Note: the PDK is modified. The flow below ran on IHP SG13G2 with a modified .lib file, in which the cells' delays, pin capacitances and power were randomly rescaled. The results are therefore not those of the original IHP SG13G2. The other PDK files (.lef, .gds, wire RC) are unchanged.

File: src/rtl/microsequencer_if.sv
// Microstore / datapath-facing bundle of the microsequencer.
// The sequencer connects through the slave modport; the microstore/stimulus side uses master.
interface microsequencer_if #(
    parameter int ADDR_W      = 6,
    parameter int CTRL_W      = 32,
    parameter int NCOND       = 8,
    parameter int STACK_DEPTH = 4
);
    localparam int SEL_W = $clog2(NCOND);
    localparam int SP_W  = $clog2(STACK_DEPTH + 1);

    logic [NCOND-1:0]  cond;
    logic [ADDR_W-1:0] map_addr;
    logic [ADDR_W-1:0] uaddr;
    logic [2:0]        next_op;
    logic [SEL_W-1:0]  cond_sel;
    logic              cond_inv;
    logic [ADDR_W-1:0] cr;
    logic [CTRL_W-1:0] ctrl_in;
    logic [CTRL_W-1:0] ctrl;
    logic [ADDR_W-1:0] state;
    logic [SP_W-1:0]   sp;
    logic              stack_err;

    modport slave (
        input  cond, map_addr, next_op, cond_sel, cond_inv, cr, ctrl_in,
        output uaddr, ctrl, state, sp, stack_err
    );

    modport master (
        output cond, map_addr, next_op, cond_sel, cond_inv, cr, ctrl_in,
        input  uaddr, ctrl, state, sp, stack_err
    );
endinterface

File: src/rtl/microsequencer.sv
// Microprogram sequencer: micro-PC, next-address select, return stack for CALL/RET,
// and the registered control word presented to the datapath.
module microsequencer #(
    parameter int ADDR_W      = 6,
    parameter int CTRL_W      = 32,
    parameter int NCOND       = 8,
    parameter int STACK_DEPTH = 4
) (
    input  logic              clk,
    input  logic              clr,
    microsequencer_if.slave   bus
);
    // op   | meaning
    // INC  | uaddr+1
    // JMP  | cr
    // MAP  | map_addr
    // CJMP | c ? cr : uaddr+1
    // CWAIT| c ? uaddr+1 : hold
    // CALL | push uaddr+1, go to cr
    // RET  | pop, go to popped address (0 when empty)
    // CMAP | c ? map_addr : uaddr+1
    localparam int SP_W = $clog2(STACK_DEPTH + 1);

    localparam logic [2:0] OP_JMP   = 3'b001;
    localparam logic [2:0] OP_MAP   = 3'b010;
    localparam logic [2:0] OP_CJMP  = 3'b011;
    localparam logic [2:0] OP_CWAIT = 3'b100;
    localparam logic [2:0] OP_CALL  = 3'b101;
    localparam logic [2:0] OP_RET   = 3'b110;
    localparam logic [2:0] OP_CMAP  = 3'b111;

    logic [ADDR_W-1:0] upc_q, upc_d;
    logic [ADDR_W-1:0] state_q, state_d;
    logic [CTRL_W-1:0] ctrl_q, ctrl_d;
    logic [SP_W-1:0]   sp_q, sp_d;
    logic              err_q, err_d;
    logic [STACK_DEPTH-1:0][ADDR_W-1:0] stack_q, stack_d;

    logic              c;
    logic [ADDR_W-1:0] upc_inc;
    logic [ADDR_W-1:0] pop_addr;

    always_ff @(posedge clk) begin
        if (clr) begin
            upc_q   <= '0;
            state_q <= '0;
            ctrl_q  <= '0;
            sp_q    <= '0;
            err_q   <= 1'b0;
            stack_q <= '0;
        end else begin
            upc_q   <= upc_d;
            state_q <= state_d;
            ctrl_q  <= ctrl_d;
            sp_q    <= sp_d;
            err_q   <= err_d;
            stack_q <= stack_d;
        end
    end

    always_comb begin
        c        = bus.cond[bus.cond_sel] ^ bus.cond_inv;
        upc_inc  = upc_q + ADDR_W'(1);
        pop_addr = '0;
        for (int i = 0; i < STACK_DEPTH; i++) begin
            if (sp_q == SP_W'(i + 1)) pop_addr = stack_q[i];
        end

        upc_d   = upc_inc;
        state_d = upc_q;
        ctrl_d  = bus.ctrl_in;
        sp_d    = sp_q;
        err_d   = err_q;
        stack_d = stack_q;

        case (bus.next_op)
            OP_JMP:   upc_d = bus.cr;
            OP_MAP:   upc_d = bus.map_addr;
            OP_CJMP:  upc_d = c ? bus.cr : upc_inc;
            OP_CWAIT: upc_d = c ? upc_inc : upc_q;
            OP_CMAP:  upc_d = c ? bus.map_addr : upc_inc;
            OP_CALL: begin
                // a full stack still takes the jump; only the return address is lost
                upc_d = bus.cr;
                if (sp_q == SP_W'(STACK_DEPTH)) begin
                    err_d = 1'b1;
                end else begin
                    for (int i = 0; i < STACK_DEPTH; i++) begin
                        if (sp_q == SP_W'(i)) stack_d[i] = upc_inc;
                    end
                    sp_d = sp_q + SP_W'(1);
                end
            end
            OP_RET: begin
                if (sp_q == '0) begin
                    upc_d = '0;
                    err_d = 1'b1;
                end else begin
                    upc_d = pop_addr;
                    sp_d  = sp_q - SP_W'(1);
                end
            end
            default:  upc_d = upc_inc;
        endcase
    end

    always_comb begin
        bus.uaddr     = upc_q;
        bus.ctrl      = ctrl_q;
        bus.state     = state_q;
        bus.sp        = sp_q;
        bus.stack_err = err_q;
    end
endmodule

File: src/flat_wrapper.sv
// flat-port wrapper written by rule: the top's interface ports become plain ports
module microsequencer_flat 
#(
    parameter int ADDR_W      = 6,
    parameter int CTRL_W      = 32,
    parameter int NCOND       = 8,
    parameter int STACK_DEPTH = 4
)
  (clk, clr, bus_cond, bus_map_addr, bus_next_op, bus_cond_sel, bus_cond_inv, bus_cr, bus_ctrl_in, bus_uaddr, bus_ctrl, bus_state, bus_sp, bus_stack_err);
  microsequencer_if #(.ADDR_W(ADDR_W), .CTRL_W(CTRL_W), .NCOND(NCOND), .STACK_DEPTH(STACK_DEPTH)) bus_i ();
  input  logic clk;
  input  logic clr;
  input wire logic [$bits(bus_i.cond)-1:0] bus_cond;
  input wire logic [$bits(bus_i.map_addr)-1:0] bus_map_addr;
  input wire logic [$bits(bus_i.next_op)-1:0] bus_next_op;
  input wire logic [$bits(bus_i.cond_sel)-1:0] bus_cond_sel;
  input wire logic [$bits(bus_i.cond_inv)-1:0] bus_cond_inv;
  input wire logic [$bits(bus_i.cr)-1:0] bus_cr;
  input wire logic [$bits(bus_i.ctrl_in)-1:0] bus_ctrl_in;
  output wire logic [$bits(bus_i.uaddr)-1:0] bus_uaddr;
  output wire logic [$bits(bus_i.ctrl)-1:0] bus_ctrl;
  output wire logic [$bits(bus_i.state)-1:0] bus_state;
  output wire logic [$bits(bus_i.sp)-1:0] bus_sp;
  output wire logic [$bits(bus_i.stack_err)-1:0] bus_stack_err;
  assign bus_i.cond = bus_cond;
  assign bus_i.map_addr = bus_map_addr;
  assign bus_i.next_op = bus_next_op;
  assign bus_i.cond_sel = bus_cond_sel;
  assign bus_i.cond_inv = bus_cond_inv;
  assign bus_i.cr = bus_cr;
  assign bus_i.ctrl_in = bus_ctrl_in;
  assign bus_uaddr = bus_i.uaddr;
  assign bus_ctrl = bus_i.ctrl;
  assign bus_state = bus_i.state;
  assign bus_sp = bus_i.sp;
  assign bus_stack_err = bus_i.stack_err;
  microsequencer #(.ADDR_W(ADDR_W), .CTRL_W(CTRL_W), .NCOND(NCOND), .STACK_DEPTH(STACK_DEPTH)) u_core (.clk(clk), .clr(clr), .bus(bus_i));
endmodule
File: config.mk
export PLATFORM = ihp-sg13g2
export DESIGN_NAME = microsequencer_flat
export DESIGN_NICKNAME = d
export VERILOG_FILES = /design/src/rtl/microsequencer_if.sv /design/src/rtl/microsequencer.sv /design/src/flat_wrapper.sv
export SDC_FILE = /design/constraint.sdc
export NUM_CORES = 1
export LEC_CHECK = 0
export ABC_AREA = 1
export BUFFER_PORTS_ARGS = -buffer_cell sg13g2_buf_2
export CELL_PAD_IN_SITES_DETAIL_PLACEMENT = 0
export CELL_PAD_IN_SITES_GLOBAL_PLACEMENT = 1
export CORE_MARGIN = 20
export CORE_UTILIZATION = 37
export DETAILED_ROUTE_END_ITERATION = 8
export LIB_FILES = /design/modified/sg13g2_stdcell_typ_1p20V_25C.lib
export PLACE_DENSITY = 0.82
export SLEW_MARGIN = 10
export SYNTH_ARGS = -nofsm -noshare
export SYNTH_HDL_FRONTEND = slang
export SYNTH_SLANG_ARGS = --single-unit
File: constraint.sdc
create_clock -name clk -period 0.9 [get_ports clk]
set_input_delay 0.045 -clock clk [delete_from_list [all_inputs] [get_ports clk]]
set_output_delay 0.045 -clock clk [all_outputs]
set_load 0.05 [all_outputs]
File: ihp-sg13g2_excerpts/config.mk
# Excerpt of ihp-sg13g2/config.mk
# A value set with ?= is a default, which the design's own settings replace.
export DONT_USE_CELLS += \
sg13g2_lgcp_1 \
sg13g2_sighold \
sg13g2_slgcp_1 \
sg13g2_dfrbp_2
export IO_PLACER_V ?= Metal2
export IO_PLACER_H ?= Metal3
export MIN_ROUTING_LAYER    ?= Metal2
export MAX_ROUTING_LAYER    ?= Metal5
File: ihp-sg13g2_excerpts/tech.lef
# Excerpt of ihp-sg13g2/lef/sg13g2_tech.lef
LAYER Metal1
  TYPE ROUTING ;
  DIRECTION HORIZONTAL ;
  PITCH 0.42 ;
  WIDTH 0.16 ;
END Metal1
LAYER Metal2
  TYPE ROUTING ;
  DIRECTION VERTICAL ;
  PITCH 0.48 ;
  WIDTH 0.20 ;
END Metal2
LAYER Metal3
  TYPE ROUTING ;
  DIRECTION HORIZONTAL ;
  PITCH 0.42 ;
  WIDTH 0.20 ;
END Metal3
LAYER Metal4
  TYPE ROUTING ;
  DIRECTION VERTICAL ;
  PITCH 0.48 ;
  WIDTH 0.20 ;
END Metal4
LAYER Metal5
  TYPE ROUTING ;
  DIRECTION HORIZONTAL ;
  PITCH 0.42 ;
  WIDTH 0.20 ;
END Metal5
# Excerpt of ihp-sg13g2/lef/sg13g2_stdcell.lef
SITE CoreSite
  CLASS CORE ;
  SIZE 0.48 BY 3.78 ;
END CoreSite
File: ihp-sg13g2_excerpts/setRC.tcl
# Excerpt of ihp-sg13g2/setRC.tcl
# Resistance in kohm and capacitance in pF, per um of wire. Final timing uses extracted values instead.
set_layer_rc -layer Metal2 -resistance 2.53519E-03 -capacitance 1.69121E-04
set_layer_rc -layer Metal3 -resistance 1.54329E-03 -capacitance 1.82832E-04
set_layer_rc -layer Metal4 -resistance 6.31424E-04 -capacitance 1.66454E-04
set_layer_rc -layer Metal5 -resistance 6.84051E-04 -capacitance 8.57431E-05
set_wire_rc -signal -resistance 2.07259E-03 -capacitance 1.73072E-04
set_wire_rc -clock -resistance 2.48603E-03 -capacitance 1.44812E-04
File: ihp-sg13g2_excerpts/modified/cells.lib
/* modified .lib: these are not the original PDK's values */
/* An excerpt, not the whole library; the values are the modified ones that the flow read. It holds,
   for a selection of cell families, the type with the most total area after synthesis. It also
   covers part of the worst setup path after synthesis. Delay tables are given for some arcs of that
   path, cut to the rows and columns near its slews and loads. Further tables are examples, with
   their first few index points only. Everything else is left out. */
/* /design/modified/sg13g2_stdcell_typ_1p20V_25C.lib (modified) */
library (sg13g2_stdcell_typ_1p20V_25C) {
  delay_model : table_lookup;
  capacitive_load_unit (1,pf);
  leakage_power_unit : "1pW";
  time_unit : "1ns";
  voltage_unit : "1V";
  input_threshold_pct_fall : 50;
  input_threshold_pct_rise : 50;
  nom_voltage : 1.2;
  output_threshold_pct_fall : 50;
  output_threshold_pct_rise : 50;
  slew_lower_threshold_pct_fall : 20;
  slew_lower_threshold_pct_rise : 20;
  slew_upper_threshold_pct_fall : 80;
  slew_upper_threshold_pct_rise : 80;
  power_lut_template (POWER_7x7ds1) {
    variable_1 : input_transition_time;
    variable_2 : total_output_net_capacitance;
  }
  lu_table_template (TIMING_DELAY_7x7ds1) {
    variable_1 : input_net_transition;
    variable_2 : total_output_net_capacitance;
  }
  power_lut_template (passive_POWER_7x1ds1) {
    variable_1 : input_transition_time;
  }
  cell (sg13g2_a21oi_1) {
    area : 9.072;
    cell_leakage_power : 70.9757;
    pin (Y) {
      direction : "output";
      function : "!((A1*A2)+B1)";
      max_capacitance : 0.3;
      internal_power () {
        related_pin : "B1";
        rise_power (POWER_7x7ds1) {
          index_1 ("0.0186, 0.0966, 0.174");
          index_2 ("0.001, 0.0234, 0.039");
          values ( \
            "0.00315284, 0.00378189, 0.00372386", \
            "0.00306927, 0.00343201, 0.00349954", \
            "0.00328577, 0.00332439, 0.00340805" \
          );
        }
      }
    }
    pin (A1) {
      direction : "input";
      capacitance : 0.00274267;
      rise_capacitance : 0.00271719;
      fall_capacitance : 0.00276815;
    }
    pin (A2) {
      direction : "input";
      capacitance : 0.00277504;
      rise_capacitance : 0.0028172;
      fall_capacitance : 0.00273288;
    }
    pin (B1) {
      direction : "input";
      capacitance : 0.00261924;
      rise_capacitance : 0.00268341;
      fall_capacitance : 0.00255509;
    }
  }
  cell (sg13g2_a21oi_2) {
    area : 14.5152;
    pin (Y) {
      direction : "output";
      function : "!((A1*A2)+B1)";
      max_capacitance : 0.6;
      timing () {
        related_pin : "A1";
        timing_sense : negative_unate;
        timing_type : combinational;
        cell_fall (TIMING_DELAY_7x7ds1) {
          index_1 ("0.0186, 0.0966, 0.174");
          index_2 ("0.001, 0.0468");
          values ( \
            "0.0223786, 0.08285", \
            "0.0395088, 0.108909", \
            "0.0500125, 0.131743" \
          );
        }
      }
    }
    pin (A1) {
      direction : "input";
      capacitance : 0.00528987;
      rise_capacitance : 0.00523988;
      fall_capacitance : 0.00533984;
    }
    pin (A2) {
      direction : "input";
      capacitance : 0.00553305;
      rise_capacitance : 0.00561594;
      fall_capacitance : 0.00545017;
    }
    pin (B1) {
      direction : "input";
      capacitance : 0.0051325;
      rise_capacitance : 0.0052613;
      fall_capacitance : 0.00500369;
    }
  }
  cell (sg13g2_and2_1) {
    area : 9.072;
    cell_leakage_power : 104.584;
    pin (X) {
      direction : "output";
      function : "(A*B)";
      max_capacitance : 0.3;
      timing () {
        related_pin : "A";
        timing_sense : positive_unate;
        timing_type : combinational;
        cell_rise (TIMING_DELAY_7x7ds1) {
          index_1 ("0.0186, 0.0966");
          index_2 ("0.001, 0.0234, 0.039");
          values ( \
            "0.0570158, 0.116171, 0.153755", \
            "0.084699, 0.144691, 0.18221" \
          );
        }
      }
      internal_power () {
        related_pin : "B";
        rise_power (POWER_7x7ds1) {
          index_1 ("0.0186, 0.0966");
          index_2 ("0.001, 0.0234, 0.039");
          values ( \
            "0.0109659, 0.0115307, 0.011534", \
            "0.0106199, 0.0111255, 0.0112607" \
          );
        }
      }
    }
    pin (A) {
      direction : "input";
      capacitance : 0.00246628;
      rise_capacitance : 0.00246804;
      fall_capacitance : 0.00246452;
    }
    pin (B) {
      direction : "input";
      capacitance : 0.00246004;
      rise_capacitance : 0.00251181;
      fall_capacitance : 0.00240826;
    }
  }
  cell (sg13g2_buf_16) {
    area : 45.36;
    pin (X) {
      direction : "output";
      function : "A";
      max_capacitance : 4.8;
      timing () {
        related_pin : "A";
        timing_sense : positive_unate;
        timing_type : combinational;
        cell_rise (TIMING_DELAY_7x7ds1) {
          index_1 ("0.174, 0.3294");
          index_2 ("0.001, 0.3744, 0.624");
          values ( \
            "0.101502, 0.167879, 0.205524", \
            "0.132038, 0.202075, 0.239417" \
          );
        }
      }
    }
    pin (A) {
      direction : "input";
      capacitance : 0.0144924;
      rise_capacitance : 0.0147354;
      fall_capacitance : 0.0142494;
    }
  }
  cell (sg13g2_buf_8) {
    area : 23.5872;
    cell_leakage_power : 602.64;
    pin (X) {
      direction : "output";
      function : "A";
      max_capacitance : 2.4;
    }
    pin (A) {
      direction : "input";
      capacitance : 0.00728091;
      rise_capacitance : 0.00740252;
      fall_capacitance : 0.00715931;
    }
  }
  cell (sg13g2_dfrbpq_1) {
    area : 48.9888;
    cell_leakage_power : 275.679;
    pin (Q) {
      direction : "output";
      function : "IQ";
      max_capacitance : 0.3;
      timing () {
        related_pin : "CLK";
        timing_sense : non_unate;
        timing_type : rising_edge;
        cell_rise (TIMING_DELAY_7x7ds1) {
          index_1 ("0.0186, 0.0966");
          index_2 ("0.039, 0.0648");
          values ( \
            "0.241034, 0.306435", \
            "0.275852, 0.340928" \
          );
        }
      }
    }
    pin (CLK) {
      direction : "input";
      capacitance : 0.00240962;
      rise_capacitance : 0.00258333;
      fall_capacitance : 0.00220696;
      internal_power () {
        rise_power (passive_POWER_7x1ds1) {
          index_1 ("0.0186, 0.0966, 0.174");
          values ( \
            "0.0171225, 0.0165238, 0.0165647" \
          );
        }
      }
    }
    pin (D) {
      direction : "input";
      capacitance : 0.00123507;
      rise_capacitance : 0.00122629;
      fall_capacitance : 0.00124386;
    }
    pin (RESET_B) {
      direction : "input";
      capacitance : 0.00442539;
      rise_capacitance : 0.00443403;
      fall_capacitance : 0.00441819;
    }
    ff (IQ,IQN) {
      clear : "RESET_B'";
      clocked_on : "CLK";
      next_state : "D";
    }
  }
  cell (sg13g2_inv_1) {
    area : 5.4432;
    cell_leakage_power : 49.7725;
    pin (Y) {
      direction : "output";
      function : "!(A)";
      max_capacitance : 0.3;
      timing () {
        related_pin : "A";
        timing_sense : negative_unate;
        timing_type : combinational;
        cell_rise (TIMING_DELAY_7x7ds1) {
          index_1 ("0.0186, 0.0966");
          index_2 ("0.001, 0.0234, 0.039");
          values ( \
            "0.0217986, 0.0899907, 0.135825", \
            "0.0422234, 0.135022, 0.182683" \
          );
        }
      }
    }
    pin (A) {
      direction : "input";
      capacitance : 0.0030395;
      rise_capacitance : 0.00309435;
      fall_capacitance : 0.00298465;
    }
  }
  cell (sg13g2_nand2_1) {
    area : 7.2576;
    cell_leakage_power : 64.9965;
    pin (Y) {
      direction : "output";
      function : "!(A*B)";
      max_capacitance : 0.3;
    }
    pin (A) {
      direction : "input";
      capacitance : 0.00300137;
      rise_capacitance : 0.00304475;
      fall_capacitance : 0.00295799;
    }
    pin (B) {
      direction : "input";
      capacitance : 0.00309724;
      rise_capacitance : 0.00321987;
      fall_capacitance : 0.00297461;
    }
  }
  cell (sg13g2_nand3_1) {
    area : 9.072;
    pin (Y) {
      direction : "output";
      function : "!(A*B*C)";
      max_capacitance : 0.3;
      timing () {
        related_pin : "A";
        timing_sense : negative_unate;
        timing_type : combinational;
        cell_fall (TIMING_DELAY_7x7ds1) {
          index_1 ("0.0186, 0.0966, 0.174");
          index_2 ("0.001, 0.0234, 0.039");
          values ( \
            "0.0461261, 0.189255, 0.286971", \
            "0.0728916, 0.227935, 0.326208", \
            "0.0899149, 0.264945, 0.365163" \
          );
        }
      }
    }
    pin (A) {
      direction : "input";
      capacitance : 0.00299496;
      rise_capacitance : 0.00303237;
      fall_capacitance : 0.00295755;
    }
    pin (B) {
      direction : "input";
      capacitance : 0.00312987;
      rise_capacitance : 0.00323951;
      fall_capacitance : 0.00302023;
    }
    pin (C) {
      direction : "input";
      capacitance : 0.00309834;
      rise_capacitance : 0.00322426;
      fall_capacitance : 0.00297241;
    }
  }
  cell (sg13g2_nor2_1) {
    area : 7.2576;
    cell_leakage_power : 38.1448;
    pin (Y) {
      direction : "output";
      function : "!(A+B)";
      max_capacitance : 0.3;
    }
    pin (A) {
      direction : "input";
      capacitance : 0.00322312;
      rise_capacitance : 0.00319291;
      fall_capacitance : 0.00325333;
    }
    pin (B) {
      direction : "input";
      capacitance : 0.0030942;
      rise_capacitance : 0.00317234;
      fall_capacitance : 0.00301606;
    }
  }
  cell (sg13g2_nor2_2) {
    area : 10.8864;
    pin (Y) {
      direction : "output";
      function : "!(A+B)";
      max_capacitance : 0.3;
      timing () {
        related_pin : "B";
        timing_sense : negative_unate;
        timing_type : combinational;
        cell_rise (TIMING_DELAY_7x7ds1) {
          index_1 ("0.0966, 0.174, 0.3294");
          index_2 ("0.001, 0.0234, 0.039");
          values ( \
            "0.0593226, 0.153228, 0.206914", \
            "0.0714679, 0.185855, 0.244289", \
            "0.0883113, 0.235747, 0.30669" \
          );
        }
      }
    }
    pin (A) {
      direction : "input";
      capacitance : 0.00615152;
      rise_capacitance : 0.00610306;
      fall_capacitance : 0.00619998;
    }
    pin (B) {
      direction : "input";
      capacitance : 0.00594058;
      rise_capacitance : 0.00609619;
      fall_capacitance : 0.00578496;
    }
  }
  cell (sg13g2_o21ai_1) {
    area : 9.072;
    cell_leakage_power : 65.8528;
    pin (Y) {
      direction : "output";
      function : "!((A1+A2)*B1)";
      max_capacitance : 0.3;
      timing () {
        related_pin : "A1";
        timing_sense : negative_unate;
        timing_type : combinational;
        cell_rise (TIMING_DELAY_7x7ds1) {
          index_1 ("0.0186, 0.0966, 0.174");
          index_2 ("0.001, 0.0234");
          values ( \
            "0.078873, 0.26388", \
            "0.112511, 0.302118", \
            "0.134383, 0.334843" \
          );
        }
      }
    }
    pin (A1) {
      direction : "input";
      capacitance : 0.00316926;
      rise_capacitance : 0.00325633;
      fall_capacitance : 0.00308218;
    }
    pin (A2) {
      direction : "input";
      capacitance : 0.00314016;
      rise_capacitance : 0.00331589;
      fall_capacitance : 0.00296444;
    }
    pin (B1) {
      direction : "input";
      capacitance : 0.00301705;
      rise_capacitance : 0.00310164;
      fall_capacitance : 0.00293246;
    }
  }
  cell (sg13g2_or2_1) {
    area : 9.072;
    cell_leakage_power : 68.937;
    pin (X) {
      direction : "output";
      function : "(A+B)";
      max_capacitance : 0.3;
      timing () {
        related_pin : "A";
        timing_sense : positive_unate;
        timing_type : combinational;
        cell_rise (TIMING_DELAY_7x7ds1) {
          index_1 ("0.0186, 0.0966, 0.174");
          index_2 ("0.001, 0.0234, 0.039");
          values ( \
            "0.0434024, 0.0942026, 0.127646", \
            "0.0720184, 0.123222, 0.156706", \
            "0.0904727, 0.142345, 0.175798" \
          );
        }
      }
    }
    pin (A) {
      direction : "input";
      capacitance : 0.00269094;
      rise_capacitance : 0.00268064;
      fall_capacitance : 0.00270123;
    }
    pin (B) {
      direction : "input";
      capacitance : 0.00250386;
      rise_capacitance : 0.00256037;
      fall_capacitance : 0.00244734;
    }
  }
  cell (sg13g2_tiehi) {
    area : 7.2576;
    cell_leakage_power : 57.4854;
    pin (L_HI) {
      direction : "output";
      function : "1";
    }
  }
  cell (sg13g2_xnor2_1) {
    area : 14.5152;
    cell_leakage_power : 128.546;
    pin (Y) {
      direction : "output";
      function : "!(A^B)";
      max_capacitance : 0.3;
      timing () {
        related_pin : "B";
        timing_sense : non_unate;
        timing_type : combinational;
        cell_rise (TIMING_DELAY_7x7ds1) {
          index_1 ("0.0186, 0.0966, 0.174");
          index_2 ("0.001, 0.0234, 0.039");
          values ( \
            "0.0504398, 0.192825, 0.289149", \
            "0.0807198, 0.231359, 0.327994", \
            "0.0997102, 0.268032, 0.365704" \
          );
        }
      }
    }
    pin (A) {
      direction : "input";
      capacitance : 0.00511583;
      rise_capacitance : 0.00514603;
      fall_capacitance : 0.00508563;
    }
    pin (B) {
      direction : "input";
      capacitance : 0.00463036;
      rise_capacitance : 0.00464975;
      fall_capacitance : 0.00461098;
    }
  }
}
(results with the modified .lib)
# After elaboration in Yosys (flattened, before gate mapping)
# Cells that the tools add are included.
# Widths: inputs -> output; s select.
# classes
n_addsub,3
order_cmp,1
eq_ne,16
muxes,17
bitwise,2
n_reduce_logical,9
# ops
operator,n
$mux 6,8
$pmux 6 s6,1
$reduce_and 3->1,6
$eq 3x3->1 const B,5
$eq 3x2->1 const B,4
$add 6x1->6 const B,1
$eq 3x1->1 const B,2
$mux 3,2
$ne 2x1->1 const B,3
$pmux 3 s2,1
$lt 3x4->1 const B,1
$ne 2x2->1 const B,2
$add 3x1->3 const B,1
$bmux 1 s3,1
$logic_not 3->1,1
$mux 1,3
$sub 3x1->3 const B,1
$pmux 1 s2,1
$reduce_bool 2->1,1
$reduce_or 2->1,1
$not 1->1,1
$xor 1x1->1,1
# word_totals
ff_bits,72
in_bits,61
out_inout_bits,48
wordCells,57

# Depth between registers and ports, before layout
# depth
word_depth,7
ltp_mapped,12
ltp_nobuf,12

# Least setup slack after synthesis
# OpenSTA, ideal clock, no wires.
# synth_path
kind,register to register
from,"register u_core.upc_q[0], in the netlist u_core.bus.uaddr[0]"
to,"register u_core.upc_q[5], in the netlist u_core.bus.uaddr[5]"
setup_ps,107
arrival_time_ps,982
required_ps,793
setup_slack_ps,-189
stages_incl_launch_ff,9
n_path_buf,1
period_less_slack_ps,1089
cell_sequence,dfrbpq_1 buf_16 nand3_1 nor2_2 nand2_2 xnor2_1 a21oi_1 a21oi_1 a21oi_2
# synth_via
elab_chain_cells,3
word_cells_on_any_way,5
classes_between,add/sub (1); mux (4)
# synth_lines
element,line_no,source
from (decl),microsequencer.sv:32,"logic [ADDR_W-1:0] upc_q, upc_d;"
from (signal assigned),microsequencer.sv:52,upc_q <= upc_d;
$add 6x1->6 *,microsequencer.sv:63,upc_inc = upc_q + ADDR_W'(1);
"$mux 6, on equally long branches","microsequencer.sv:79, microsequencer.sv:80, microsequencer.sv:81",
$pmux 6 s6 *,microsequencer.sv:76,case (bus.next_op)
# Every way passes the cells marked *; elsewhere a longest branch is shown, timed or not. The select of a mux whose other input is x is not followed.
# A chain may end at the register's enable or synchronous reset.

# Worst setup path in the final report
# layout_path
from,"register u_core.sp_q[0], in the netlist u_core.bus.sp[0]"
to,"register u_core.upc_q[4], in the netlist u_core.bus.uaddr[4]"
# layout_via
elab_chain_cells,7
word_cells_on_any_way,11
classes_between,eq/ne (4); mux (6); reduce/logical (1)
# layout_lines
element,line_no,source
from (decl),microsequencer.sv:35,"logic [SP_W-1:0] sp_q, sp_d;"
from (signal assigned),microsequencer.sv:55,sp_q <= sp_d;
$eq 3x1->1,microsequencer.sv:66,if (sp_q == SP_W'(i + 1)) pop_addr = stack_q[i];
$mux 6 (4 in series),microsequencer.sv:66,
$mux 6 *,microsequencer.sv:95,if (sp_q == '0) begin
$pmux 6 s6 *,microsequencer.sv:76,
# Every way passes the cells marked *; elsewhere a longest branch is shown, timed or not.

# The excerpt's cells in the synthesized netlist
# synth_cell_usage
cell,n,total_area_um2
dfrbpq_1,72,3527.2
a21oi_1,78,707.6
and2_1,33,299.4
inv_1,55,299.4
o21ai_1,26,235.9
nand2_1,20,145.2
nor2_1,16,116.1
buf_8,4,94.3
xnor2_1,6,87.1
nor2_2,5,54.4
buf_16,1,45.4
a21oi_2,2,29.0
or2_1,3,27.2
nand3_1,2,18.1
tiehi,1,7.3
other types (12),53,543.8
all cells,377,6237.4

# Cell delays on the worst setup path before layout
# OpenSTA, ideal clock, no wires.
# synth_path_start
kind,register to register
launch_clock_arrival_ns,0.0000
# synth_arcs
cell,arc,edge_in_out,input_transition_ns,fanout,load_pF,arc_delay_ns
dfrbpq_1,CLK->Q,rise->rise,0.0000,2,0.0647,0.2980
buf_16,A->X,rise->rise,0.2446,8,0.0249,0.1197
nand3_1,A->Y,rise->fall,0.0267,3,0.0134,0.1290
nor2_2,B->Y,fall->rise,0.1640,2,0.0106,0.1176
nand2_2,A->Y,rise->fall,0.0978,1,0.0046,0.0614
xnor2_1,B->Y,fall->rise,0.0526,5,0.0136,0.1454
a21oi_1,B1->Y,rise->fall,0.1533,1,0.0026,0.0366
a21oi_1,B1->Y,fall->rise,0.0318,1,0.0052,0.0461
a21oi_2,A1->Y,rise->fall,0.0447,1,0.0012,0.0284
# synth_capture
arrival_time_ns,0.9823
required_ns,0.7935
setup_slack_ns,-0.1888

(results with the modified .lib)
==> results by group <==
Run status
  • Status: finished, violations left
  • Failing checks: fanout limit, setup timing

Drt
  • Wl on Metal2: ~8.2 mm
  • Vias per std cell: roughly 4.8
  • Initial DRC count: about 150
  • WL final: between 10 and 15 mm
  • Drt wl/cell: ~22 µm
  • DR pass1 iterations: 5
  • Routed vias: roughly 3300
  • Metal4 WL: about 580 µm
  • Residual DRC: 0
  • ANT nets after route: 0
  • DR WL Metal3: 6.192 mm

CTS
  • Worst-skew pair later-pin latency: 0.26 ns
  • CTS tree: built
  • Clock sink count: 72
  • Clock Pin Slew Worst Setup and Hold Paths: 0.03 ns
  • CTS H-tree depth: 4
  • Num CTS Buffers: 17
  • Clock tree buffer depth: 2
  • Root Driver: buf_4

Critical path
  • Critical Path, Cell by Cell: inv_2, nor3_2, buf_2, buf_1, a22oi_1, a21oi_1, nand2b_1, a21oi_1, a21oi_1
  • Crit Path Max Fanout: 5
  • Worst Path Required: ~1.0 ns
  • Critical path class: reg2reg
  • Most common cell on crit path: a21oi_1
  • CP max stage cell: dfrbpq_2
  • R2R cell count: 9
  • CP endpoint kind: flop
  • Critical Path Start Type: flop
  • Crit path DAT: between 1 and 1.5 ns
  • Critical path's largest stage delay: approximately 0.2 ns

Logic synthesis
  • Yosys top cell area share: 0.5655
  • Top area cells in the synthesized netlist: dfrbpq_1 57%, a21oi_1 11%, and2_1 4.8%
  • Syn Inst Count: about 380
  • Synth Flop Type: dfrbpq_1
  • Top-count cell post-synth: a21oi_1
  • Synth top cells by count: 78 x a21oi_1, 72 x dfrbpq_1, 55 x inv_1
  • Syn. warnings: 1
  • Cell taking the most area after synthesis: dfrbpq_1
  • Yosys reg bits: roughly 70
  • Post-synthesis instance area: a little over 6000 µm²
  • Avg Cell Area, Syn: 16.55 µm²
  • Distinct cells, synth: 27
  • Register area share after synthesis: 0.5655

Power and ir drop
  • Total power: 10470 µW
  • Leakage: 0.4469 µW
  • Comb pwr share: 0.099
  • Max VDD drop: 19690 µV
  • Power Density: approximately 1100 nW/µm²
  • Psw: between 1000 and 1500 µW
  • Clk pwr share: 0.229
  • Seq pwr share: 0.671
  • Int Power: 9029 µW
  • Net Sw Frac: 0.1376

Floorplan
  • Tap cell count: 0
  • CORE AREA: about 16000 µm²
  • Rows: 33
  • Initial Utilization: 0.3859
  • Die span in x: 169.8 µm
  • Die area: about 29000 µm²
  • Ports: 109
  • Die Ht: between 150 and 200 µm

Timing
  • Final setup fails: 1
  • RSZ-0062 raised after global routing: true
  • FMAX: 1110 MHz
  • Clock Skew: roughly 0.0057 ns
  • Final period utilization: 1.001
  • Worst-Margin Slew: between 0.2 and 0.25 ns
  • Fin Setup TNS: -0.0006868 ns
  • Final Hold Viols: 0
  • Rel. slew slack: 0.9094
  • Final Max Slew Viols: 0
  • Final Critical Period: 0.9007 ns
  • Post-route setup slack: -0.0006868 ns
  • Max-fanout violation count: 1

Global route
  • Global Route Usage Sum: 0.06973
  • First-pass GRT wire length: about 23 mm
  • Vias in the first global route: about 3400
  • Pin count of the biggest net entering global routing: 17
  • Overflow after GRT: 0
  • Initial antenna violation count: 0

Place
  • Final HPWL DP: 11.17 mm
  • PortBufs: ~110
  • DP Area: approximately 8000 µm²
  • RePlAce Congestion: about 0.53
  • DP Worst Slack: -0.04247 ns

Layout
  • Filler cells: 899
  • Final net count: 736
  • Share of layout cells above drive strength 1: 0.2878
  • Syn-to-layout area delta: 50.29%
  • Post-layout util: 0.5799
  • Final Instance Area: 9375 µm²
  • Ant. Diodes: 0

Run
  • Max_cap viols: 0

Worst hold path
  • Hold WC Path Type: in2reg
  • Cell count of the worst hold path: 5
[power groups by stage]
stage / clock (µW) / sequential [µW] / combinational, µW
finish: 2400 / 7030 / 1040
global route: 2590 / 7030 / 1120
CTS: 2460 / 7030 / 993
detailed placement: 0 / 7080 / 881
global placement: 0 / 7080 / 873
floorplan: 0 / 7270 / 378
[final cells by class]
type	instances	area (µm²)	area share
inverter	64	379.2	0.04045
timing repair buffer	222	2253	0.2404
sequential	72	3538	0.3774
multi-input combinational	226	2166	0.2311
clock buffer	32	515.3	0.05496
tie	72	522.5	0.05574
[critical path: cells and delay by family (launching register included)]
kind	cells	cell delay [ns]
buffers and inverters	3	0.22
DFF	1	0.20
and+or+nand+nor	2	0.22
AOI/OAI and AO/OA	4	0.15
[final timing paths]
path	start	endpoint	slack, ns
worst min-delay path	bus_map_addr[4]	u_core.bus.uaddr[4]	0.008
worst max-delay path	u_core.bus.sp[0]	u_core.bus.uaddr[4]	-0.0007
worst min register to register	u_core.bus.stack_err	u_core.bus.stack_err	0.25
worst max register to register	u_core.bus.sp[0]	u_core.bus.uaddr[4]	-0.0007
[layout by cell type, fill, tap and decap left out, types with 8 or more instances in the layout]
cell / synthesis / layout
dlygate4sd3_1: 0 / 39
buf_8: 4 / 20
nand2_1: 20 / 18
dfrbpq_1: 72 / 66
o21ai_1: 26 / 26
buf_2: 0 / 131
buf_1: 8 / 63
nor2_1: 16 / 15
inv_1: 55 / 51
a21oi_2: 2 / 8
tiehi: 1 / 72
a22oi_1: 14 / 14
a21oi_1: 78 / 72
inv_2: 7 / 11
and2_1: 33 / 33
[flip-flops by register name, summed over array words and instances (netlist names)]
name	cells
u_core.bus.sp	3
u_core.bus.stack_err	1
u_core.bus.uaddr	6
u_core.stack_q	24
u_core.bus.ctrl	32
u_core.bus.state	6
[timing repair]
action,CTS,global route
pin swaps,2,8
setup endpoints to repair,8,24
endpoints found under the hold margin,39,0
hold buffers,39,0
resized for setup,2,16
setup buffers,3,11
[stage by stage]
step	hold WS, ns	instances
after global placement	0.1787	603
final	0.008342	688
after CTS	0.005433	677
after floorplan	0.1242	448
after global routing	0.001982	688
after detailed placement	0.1786	603
[per-layer routing]
layer,track usage,vias to the layer above,share of wire
Metal5,0,-,0
Metal4,0.002871,0,0.038
Metal3,0.1029,76,0.41
Metal2,0.1833,1427,0.55
Metal1,-,1818,-
[cells by family (layout without fill, tap and decap cells)]
kind of cell / after synthesis / in the layout / share of synthesized area
AOI/OAI and AO/OA: 121 / 121 / 0.1826
and+or+nand+nor: 99 / 99 / 0.1431
buffers and inverters: 78 / 318 / 0.09367
DFF: 72 / 72 / 0.5655
xor gates and xnor gates: 6 / 6 / 0.01396
other: 1 / 72 / 0.001164
(Power assumes the default switching activity.)
